`config.mk`:
```
export PLATFORM = asap7
export DESIGN_NAME = sign_stream_classifier
export DESIGN_NICKNAME = d
export VERILOG_FILES = /design/src/rtl/sign_pkg.sv /design/src/rtl/sat_counter.sv /design/src/rtl/sign_stream_classifier.sv
export SDC_FILE = /design/constraint.sdc
export NUM_CORES = 1
export LEC_CHECK = 0
export ABC_AREA = 1
export BUFFER_PORTS_ARGS = -buffer_cell BUFx2_ASAP7_75t_R
export CORE_MARGIN = 1.5
export CORE_UTILIZATION = 30
export CORNER = BC
export CTS_CLUSTER_SIZE = 28
export DETAILED_ROUTE_END_ITERATION = 6
export SYNTH_ARGS = -nofsm -noshare
export SYNTH_HDL_FRONTEND = slang
export SYNTH_SLANG_ARGS = --single-unit
export TNS_END_PERCENT = 50
```
`constraint.sdc`:
```
# times in ps, capacitances in fF
create_clock -name clk -period 280 [get_ports clk]
set_input_delay 28 -clock clk [delete_from_list [all_inputs] [get_ports clk]]
set_output_delay 28 -clock clk [all_outputs]
set_load 2 [all_outputs]
```
`src/rtl/sign_pkg.sv`:
```
// Shared types and helpers for the sign stream classifier.
package sign_pkg;

  // Widest sample the magnitude helper supports; callers sign-extend into it.
  localparam int MAG_W = 64;

  typedef enum logic [1:0] {
    H_NONE = 2'd0,
    H_POS  = 2'd1,
    H_NEG  = 2'd2
  } hist_state_t;

  // Absolute value of a sign-extended two's-complement sample. Because the
  // input is extended to MAG_W bits, the most negative WIDTH-bit value maps
  // to 2^(WIDTH-1) without overflowing once sliced back to WIDTH bits.
  function automatic logic [MAG_W-1:0] abs_mag(input logic [MAG_W-1:0] v);
    return v[MAG_W-1] ? (~v + 64'd1) : v;
  endfunction

endpackage

```
`src/rtl/sat_counter.sv`:
```
// Saturating up-counter with synchronous clear. A clear coincident with an
// increment leaves the counter at 1 (clear first, then count).
module sat_counter #(
  parameter int CNT_W = 16
) (
  input  logic             clk,
  input  logic             rst_n,
  input  logic             clr,
  input  logic             inc,
  output logic [CNT_W-1:0] count
);

  logic [CNT_W-1:0] count_q;

  // Count register: reset, clear-then-increment, or hold at all-ones.
  always_ff @(posedge clk) begin
    if (!rst_n) begin
      count_q <= '0;
    end else if (clr) begin
      count_q <= inc ? CNT_W'(1) : '0;
    end else if (inc && (count_q != '1)) begin
      count_q <= count_q + 1'b1;
    end
  end

  assign count = count_q;

endmodule

```
`src/rtl/sign_stream_classifier.sv`:
```
// Streaming sign classifier: one output register behind a valid/ready
// handshake, a history FSM for zero-crossing detection and three
// saturating statistics counters.
//
// History FSM states
//   state  | meaning
//   H_NONE | no nonzero sample seen since reset/clr
//   H_POS  | last nonzero accepted sample was positive
//   H_NEG  | last nonzero accepted sample was negative
module sign_stream_classifier
  import sign_pkg::*;
#(
  parameter int WIDTH = 8,
  parameter int CNT_W = 16
) (
  input  logic             clk,
  input  logic             rst_n,
  input  logic             clr,
  input  logic             in_valid,
  output logic             in_ready,
  input  logic [WIDTH-1:0] in_data,
  output logic             out_valid,
  input  logic             out_ready,
  output logic             out_sign,
  output logic             out_zero,
  output logic [WIDTH-1:0] out_mag,
  output logic             out_xing,
  output logic [CNT_W-1:0] pos_cnt,
  output logic [CNT_W-1:0] neg_cnt,
  output logic [CNT_W-1:0] zero_cnt
);

  logic             accept;
  logic             samp_neg;
  logic             samp_zero;
  logic [MAG_W-1:0] samp_ext;
  logic [MAG_W-1:0] mag_full;
  logic [WIDTH-1:0] samp_mag;
  logic             unused_mag_hi;

  logic             out_valid_q;
  logic             out_sign_q;
  logic             out_zero_q;
  logic [WIDTH-1:0] out_mag_q;
  logic             out_xing_q;

  hist_state_t      hist_q;
  hist_state_t      hist_d;
  hist_state_t      hist_eff;
  logic             xing_d;

  // Single output stage: room for a new sample when empty or draining.
  assign in_ready = !out_valid_q || out_ready;
  assign accept   = in_valid && in_ready;

  assign samp_neg  = in_data[WIDTH-1];
  assign samp_zero = (in_data == '0);
  assign samp_ext  = {{(MAG_W-WIDTH){in_data[WIDTH-1]}}, in_data};
  assign mag_full  = abs_mag(samp_ext);
  assign samp_mag  = mag_full[WIDTH-1:0];
  // Upper bits are sign-extension residue and always zero for |x| <= 2^(WIDTH-1).
  assign unused_mag_hi = ^mag_full[MAG_W-1:WIDTH];

  // History state register.
  always_ff @(posedge clk) begin
    if (!rst_n) begin
      hist_q <= H_NONE;
    end else begin
      hist_q <= hist_d;
    end
  end

  // Next history state and crossing flag; clr is seen before the sample.
  always_comb begin
    hist_eff = clr ? H_NONE : hist_q;
    hist_d   = hist_eff;
    xing_d   = 1'b0;
    if (accept && !samp_zero) begin
      xing_d = ((hist_eff == H_POS) && samp_neg) ||
               ((hist_eff == H_NEG) && !samp_neg);
      hist_d = samp_neg ? H_NEG : H_POS;
    end
  end

  // Output register: load on accept, drop valid when drained without refill.
  always_ff @(posedge clk) begin
    if (!rst_n) begin
      out_valid_q <= 1'b0;
      out_sign_q  <= 1'b0;
      out_zero_q  <= 1'b0;
      out_mag_q   <= '0;
      out_xing_q  <= 1'b0;
    end else if (accept) begin
      out_valid_q <= 1'b1;
      out_sign_q  <= samp_neg;
      out_zero_q  <= samp_zero;
      out_mag_q   <= samp_mag;
      out_xing_q  <= xing_d;
    end else if (out_ready) begin
      out_valid_q <= 1'b0;
    end
  end

  assign out_valid = out_valid_q;
  assign out_sign  = out_sign_q;
  assign out_zero  = out_zero_q;
  assign out_mag   = out_mag_q;
  assign out_xing  = out_xing_q;

  sat_counter #(.CNT_W(CNT_W)) u_pos_cnt (
    .clk   (clk),
    .rst_n (rst_n),
    .clr   (clr),
    .inc   (accept && !samp_zero && !samp_neg),
    .count (pos_cnt)
  );

  sat_counter #(.CNT_W(CNT_W)) u_neg_cnt (
    .clk   (clk),
    .rst_n (rst_n),
    .clr   (clr),
    .inc   (accept && samp_neg),
    .count (neg_cnt)
  );

  sat_counter #(.CNT_W(CNT_W)) u_zero_cnt (
    .clk   (clk),
    .rst_n (rst_n),
    .clr   (clr),
    .inc   (accept && samp_zero),
    .count (zero_cnt)
  );

endmodule
```
==> flow_summary.toml, run 1 <==
[critical_path]
path_buf_inv = 1
reg2reg_depth = 7
worstPathCellList = "NOR2x1 > NAND2x2 > NOR3x1 > AOI21x1 > BUFx3 > OAI21x1 > AOI21x1"
cp.arrival_ps = 271
cpMostUsedCell = "AOI21x1"
critPathMaxStageDelay_ps = 50
slowest_stage = "DFFHQNx1"
critical_path.max_fanout = 9
cp.required_ps = 319
crit_path_end_kind = "flip-flop"
path_class = "reg -> reg"
r2r-start = "u_zero_cnt.count[0]"
r2r_end = "u_zero_cnt.count[12]"
reg2reg_slack_ps = 47
startpoint = "u_zero_cnt.count[0]"
worstSetupEndpoint = "u_zero_cnt.count[12]"
critical_path_depth = 7
start_kind = "flip-flop"
path_delay_family = "simple AND/OR/NAND/NOR gates"

[placement]
finalWeightedCongestion = 0.5074
dp_hpwl_um = 916.1
port_buffers = 73

[floorplanning]
rows = 50
chipWidth_um = 16.81
die_area_um2 = 282.7
initial_core_util = 0.3079
core_area_um2 = 185.9
die_height_um = 16.81
io_pins = 74

[hold_path]
hold_depth = 3
worstHoldPathType = "in -> reg"

[finish]
syn_to_final_growth_pct = 16.56
nets = 593
n_antenna_cell = 0
utilization = 0.3589
drive_gt1_frac = 0.2479

[routing]
vias_per_cell = 5.940
vias = 4069
postRouteAntennaNets = 0
wl_um = 1155
drt-initial-drc-count = 29
drc_errors = 0
routedWlPerCell_um = 1.686
dr.pass1.iters = 2

[clocking]
clock_latency_ps = 48
cts_resized = 0
htree_levels = 3
clk_pin_slew_worst_paths_ps = 16
cts_tree = "built"
clk_path_buf_depth = 2
cts_buffers = 9
cts_root_buf = "BUFx4"
clkSinkCount = 62
post-cts-setup-buffers = 0

[timing]
hold_viol_final = 0
max_freq_mhz = 4297
min_period_ps = 232.7
setup_viol = 0
finalCritPeriodShare = 0.8312
slew_headroom = 0.6781
tightest_slew_ps = 103.0
finClkSkew_ps = 3.478
drv_slew = 0
setup_tns_ps = 0
rsz0062_at_grt = "false"

[power_and_ir_drop]
peakVddDrop_uv = 2486
p_total_uw = 696.2
intPower_uw = 503.1
seqPwrFrac = 0.498
clockPowerShare = 0.361
comb_power_share = 0.141
switching_share = 0.2773
switchingPower_uw = 193.0
leakage_nw = 37.58
pwr_density_cell_nw_per_um2 = 10440

[global_route]
top_usage_layer = "M2"
grt_util_m4 = 0.02534
grt-ovfl-total = 0
grt_util_all_layers = 0.05162
m3_usage = 0.09786
grt_max_degree = 31
m2_usage = 0.1165
grt_pass1_wl_um = 1888
grt_pass1_vias = 3890

[synth]
synth_cells = 500
yosysSeqAreaShare = 0.3158
synthDistinctLibCells = 25
avgSynthCellArea_um2 = 0.1145
ys_seq_elements = 62
ys_warn_count = 1
synth_top_area_share = 0.3158
synth_top_area_cell = "DFFHQNx1"
syn-num-nets = 513
syn-cell-area_um2 = 57.24
synthTopCellsByArea = "DFFHQNx1, AOI21x1, NAND2x1"

[run_status]
status = "finished, final reports clean"

[run]
maxCapViolCount = 0
cell type report:
type	count	area, um2
Tap cell	100	2.916
Timing Repair Buffer	82	6.138
Clock inverter	2	0.1458
Fill cell	938	119.2
Sequential cell	62	18.08
Clock buffer	14	1.502
Inverter	106	4.636
Multi-Input combinational cell	319	33.30
layer usage:
| metal | wire [um] | vias to the layer above |
|---|---|---|
| M7 | 0 | - |
| M3 | 540 | 165 |
| M4 | 89 | 46 |
| M5 | 30 | 0 |
| M1 | - | 1708 |
| M2 | 494 | 2150 |
| M6 | 0 | 0 |
how the worst min path moves through the flow:
stage | start | slack [ps] | end
finish | out_ready | 4 | out_valid
global route | out_ready | 0.3 | out_valid
CTS | out_ready | 2 | out_valid
detailed placement | u_zero_cnt.count[14] | 40 | u_zero_cnt.count[14]
global placement | u_zero_cnt.count[14] | 39 | u_zero_cnt.count[14]
floorplan | in_valid | 33 | out_valid
state kept, by name (all words and copies together) (netlist names), 2 cells and up:
| name | cells |
|---|---|
| u_neg_cnt.count | 16 |
| u_pos_cnt.count | 16 |
| u_zero_cnt.count | 16 |
| out_mag | 8 |
| hist_q | 2 |
placed cells by master (no fill, tap or decap), drive strengths merged, types with 3 or more instances in the layout:
master	count
NAND2	71
XNOR2	4
XOR2	7
NAND3	7
AND2	9
AND3	6
AOI21	52
BUF	96
DFFHQN	62
OA21	19
OR4	3
AO21	12
OAI21	50
INV	108
NOR2	70
NOR3	5
cell usage after synthesis (all sizes together):
library cell  number
AND2               9
AND3               6
AND4               1
AO21              12
AOI21             52
BUF               13
DFFHQN            62
INV              106
NAND2             71
NAND3              7
NOR2              70
NOR3               5
OA21              19
OA211              1
OAI21             50
OR2                1
OR4                3
OR5                1
XNOR2              4
XOR2               7
kinds of logic after synthesis:
kind of cell	Yosys count	synth area share
xor gates and xnor gates	11	0.03082
AOI/OAI and AO/OA	134	0.2621
buffers and inverters	119	0.1024
DFF	62	0.3158
and+or+nand+nor	174	0.2888
power groups by stage:
stage	logic (mW)	registers (mW)	clock network, mW
after CTS	0.0993	0.347	0.258
final	0.0981	0.347	0.251
after floorplan	0.0775	0.358	0
after global routing	0.103	0.347	0.269
after global placement	0.0980	0.359	0
after detailed placement	0.0986	0.359	0
metrics by stage:
step	worst slack [ps]	hold slack [ps]	std cells	area, um2
floorplan	66.92	33.15	500	57.24
global placement	48.81	39.17	667	64.92
detailed placement	44.12	39.66	667	64.92
CTS	47.08	1.978	685	66.72
global route	36.55	0.2926	685	66.72
finish	47.26	3.652	685	66.72
worst min-delay path, cell delays in order:
cell    delay (ps)
BUFx2           11
NOR2x1           7
OA21x2          16
timing repair:
| action | CTS | global route |
|---|---|---|
| hold buffers | 2 | 0 |
| hold endpoints to repair | 2 | 0 |
| endpoints found under the setup margin | 0 | 0 |
(Power assumes the default switching activity.)
==> run 2, diff against run 1 <==
Settings changed: ABC_AREA 1 to 0.
Clock period 280 ps to 220 ps, I/O delays scaled along.
==> flow_summary.toml, run 2 <==
[clocking]
cts_resized = 0
htree_levels = 3
clk_pin_slew_worst_paths_ps = 15
post-cts-setup-buffers = 0
clkSinkCount = 62
hold_buffers = 2
clock_latency_ps = 46
cts_root_buf = "BUFx4"
clk_path_buf_depth = 2
cts_tree = "built"
cts_buffers = 9

[routing]
drt-initial-drc-count = 82
routedWlPerCell_um = 1.829
vias_per_cell = 6.351
vias = 3785
dr.pass1.iters = 3
postRouteAntennaNets = 0
drc_errors = 0
wl_um = 1090

[global_route]
grt_pass1_wl_um = 1723
grt-ovfl-total = 0
grt_max_degree = 36
grt_pass1_vias = 3583
grt_util_all_layers = 0.05476

[synth]
ys_seq_elements = 62
ys_top_cells_by_count = "INVx1, DFFHQNx1, OA21x2"
avgSynthCellArea_um2 = 0.1218
synth_cells = 395
synth-main-ff-cell = "DFFHQNx1"
yosysMostFrequentCell = "INVx1"
synth_top_area_share = 0.3758
synth_top_area_cell = "DFFHQNx1"
syn-num-nets = 408
async_flop_share = 0
synthDistinctLibCells = 32
ys_warn_count = 1
syn-cell-area_um2 = 48.11
yosysSeqAreaShare = 0.3758
synthTopCellsByArea = "DFFHQNx1, OA21x2, INVx1"

[finish]
n_antenna_cell = 0
finalInstanceArea_um2 = 59.87
nets = 512
drive_gt1_frac = 0.4246
fillCellCount = 791
syn_to_final_growth_pct = 24.42
final_common_cell = "BUFx2"
final_cell_mix = "BUFx2, INVx1, DFFHQNx1"

[timing]
drv_slew = 0
worst_slack_ps = 10.17
min_period_ps = 209.8
max_freq_mhz = 4766
finalCritPeriodShare = 0.9538
tightest_slew_ps = 97.87
setup_viol = 0
hold_viol_final = 0
rsz0062_at_grt = "false"
slew_headroom = 0.6941
finClkSkew_ps = 2.484

[critical_path]
cp.arrival_ps = 247
r2r-start = "u_neg_cnt.count[4]"
crit_path_end_kind = "flip-flop"
cp.required_ps = 258
worstPathCellList = "OR5x1 > OR5x2 > OAI21x1 > OR3x4 > AND3x1"
startpoint = "u_neg_cnt.count[4]"
critical_path.max_fanout = 9
path_class = "reg -> reg"
critPathMaxStageDelay_ps = 49
slowest_stage = "OR5x2"
start_kind = "flip-flop"

[run_status]
status = "finished, final reports clean"

[placement]
dp_hpwl_um = 841.9
dp_slack_ps = 7.430
dpl_cell_area_um2 = 57.72
finalWeightedCongestion = 0.5133
port_buffers = 73

[hold_path]
worstHoldPathType = "in -> reg"
min-delay-start = "clr"

[floorplanning]
die_height_um = 15.66
rows = 46
io_pins = 74
die_area_um2 = 245.4
core_area_um2 = 156.9
initial_core_util = 0.3066
chipWidth_um = 15.66

[power_and_ir_drop]
peakVddDrop_uv = 4696
pwr_density_cell_nw_per_um2 = 15080
leakage_nw = 39.58

[run]
maxCapViolCount = 0
[run 2: kinds of logic (layout without fill, tap and decap cells)]
logic type	after synthesis	in the layout	share of synthesized area
AO/OA/AOI/OAI	96	96	0.2233
flip-flops	62	62	0.3758
buffers and inverters	92	201	0.1045
AND/OR/NAND/NOR	138	138	0.2730
XOR/XNOR	7	7	0.02333
[run 2: stage by stage]
| step | utilization | total power, mW | TNS, ps | instances | hold slack [ps] |
|---|---|---|---|---|---|
| 2_1_floorplan | - | 0.5185 | -33.84 | 395 | 23.64 |
| 3_3_place_gp | 0.3678 | 0.5425 | 0 | 578 | 38.15 |
| 3_5_place_dp | 0.3678 | 0.5427 | 0 | 578 | 38.69 |
| 4_1_cts | 0.3815 | 0.9109 | 0 | 596 | 7.000 |
| 5_1_grt | 0.3815 | 0.9274 | 0 | 596 | 7.694 |
| 6_report | 0.3815 | 0.9030 | 0 | 596 | 8.835 |
[run 2: where the power goes]
part	total, mW	leakage, nW	internal, mW	switching, mW
Clock	0.375	1.64	0.218	0.157
Sequential	0.437	10.2	0.433	0.00414
Combinational	0.0910	27.8	0.0415	0.0494
[run 2: worst paths after layout]
path | slack (ps) | endpoint | depth (start not counted)
setup / recovery | 10 | u_neg_cnt.count[5] | 5
hold / removal | 9 | hist_q[0] | 3
setup reg to reg | 10 | u_neg_cnt.count[5] | 5
hold reg to reg | 39 | u_pos_cnt.count[15] | 1
[run 2: cell type report]
type / instances / area (um2) / area share
Clock inverter: 1 / 0.07290 / 0.001218
Timing Repair Buffer: 114 / 8.996 / 0.1503
Sequential cell: 62 / 18.08 / 0.3020
Multi-Input combinational cell: 241 / 25.00 / 0.4177
Clock buffer: 15 / 1.925 / 0.03215
Tap cell: 92 / 2.683 / 0.04481
Inverter: 71 / 3.106 / 0.05188
[run 2: critical path, delay by kind of cell, from the launching register on]
| family | cells | cell delay (ps) |
|---|---|---|
| AO/OA/AOI/OAI | 1 | 31 |
| AND/OR/NAND/NOR | 4 | 129 |
| flip-flops | 1 | 39 |
[run 2: routing by layer]
metal,GRT usage,wire length (um),vias up
M1,-,-,1563
M7,0,0,-
M4,0.02726,86,44
M5,0.01710,41,0
M2,0.1180,449,2005
M6,0,0,0
M3,0.1047,512,173
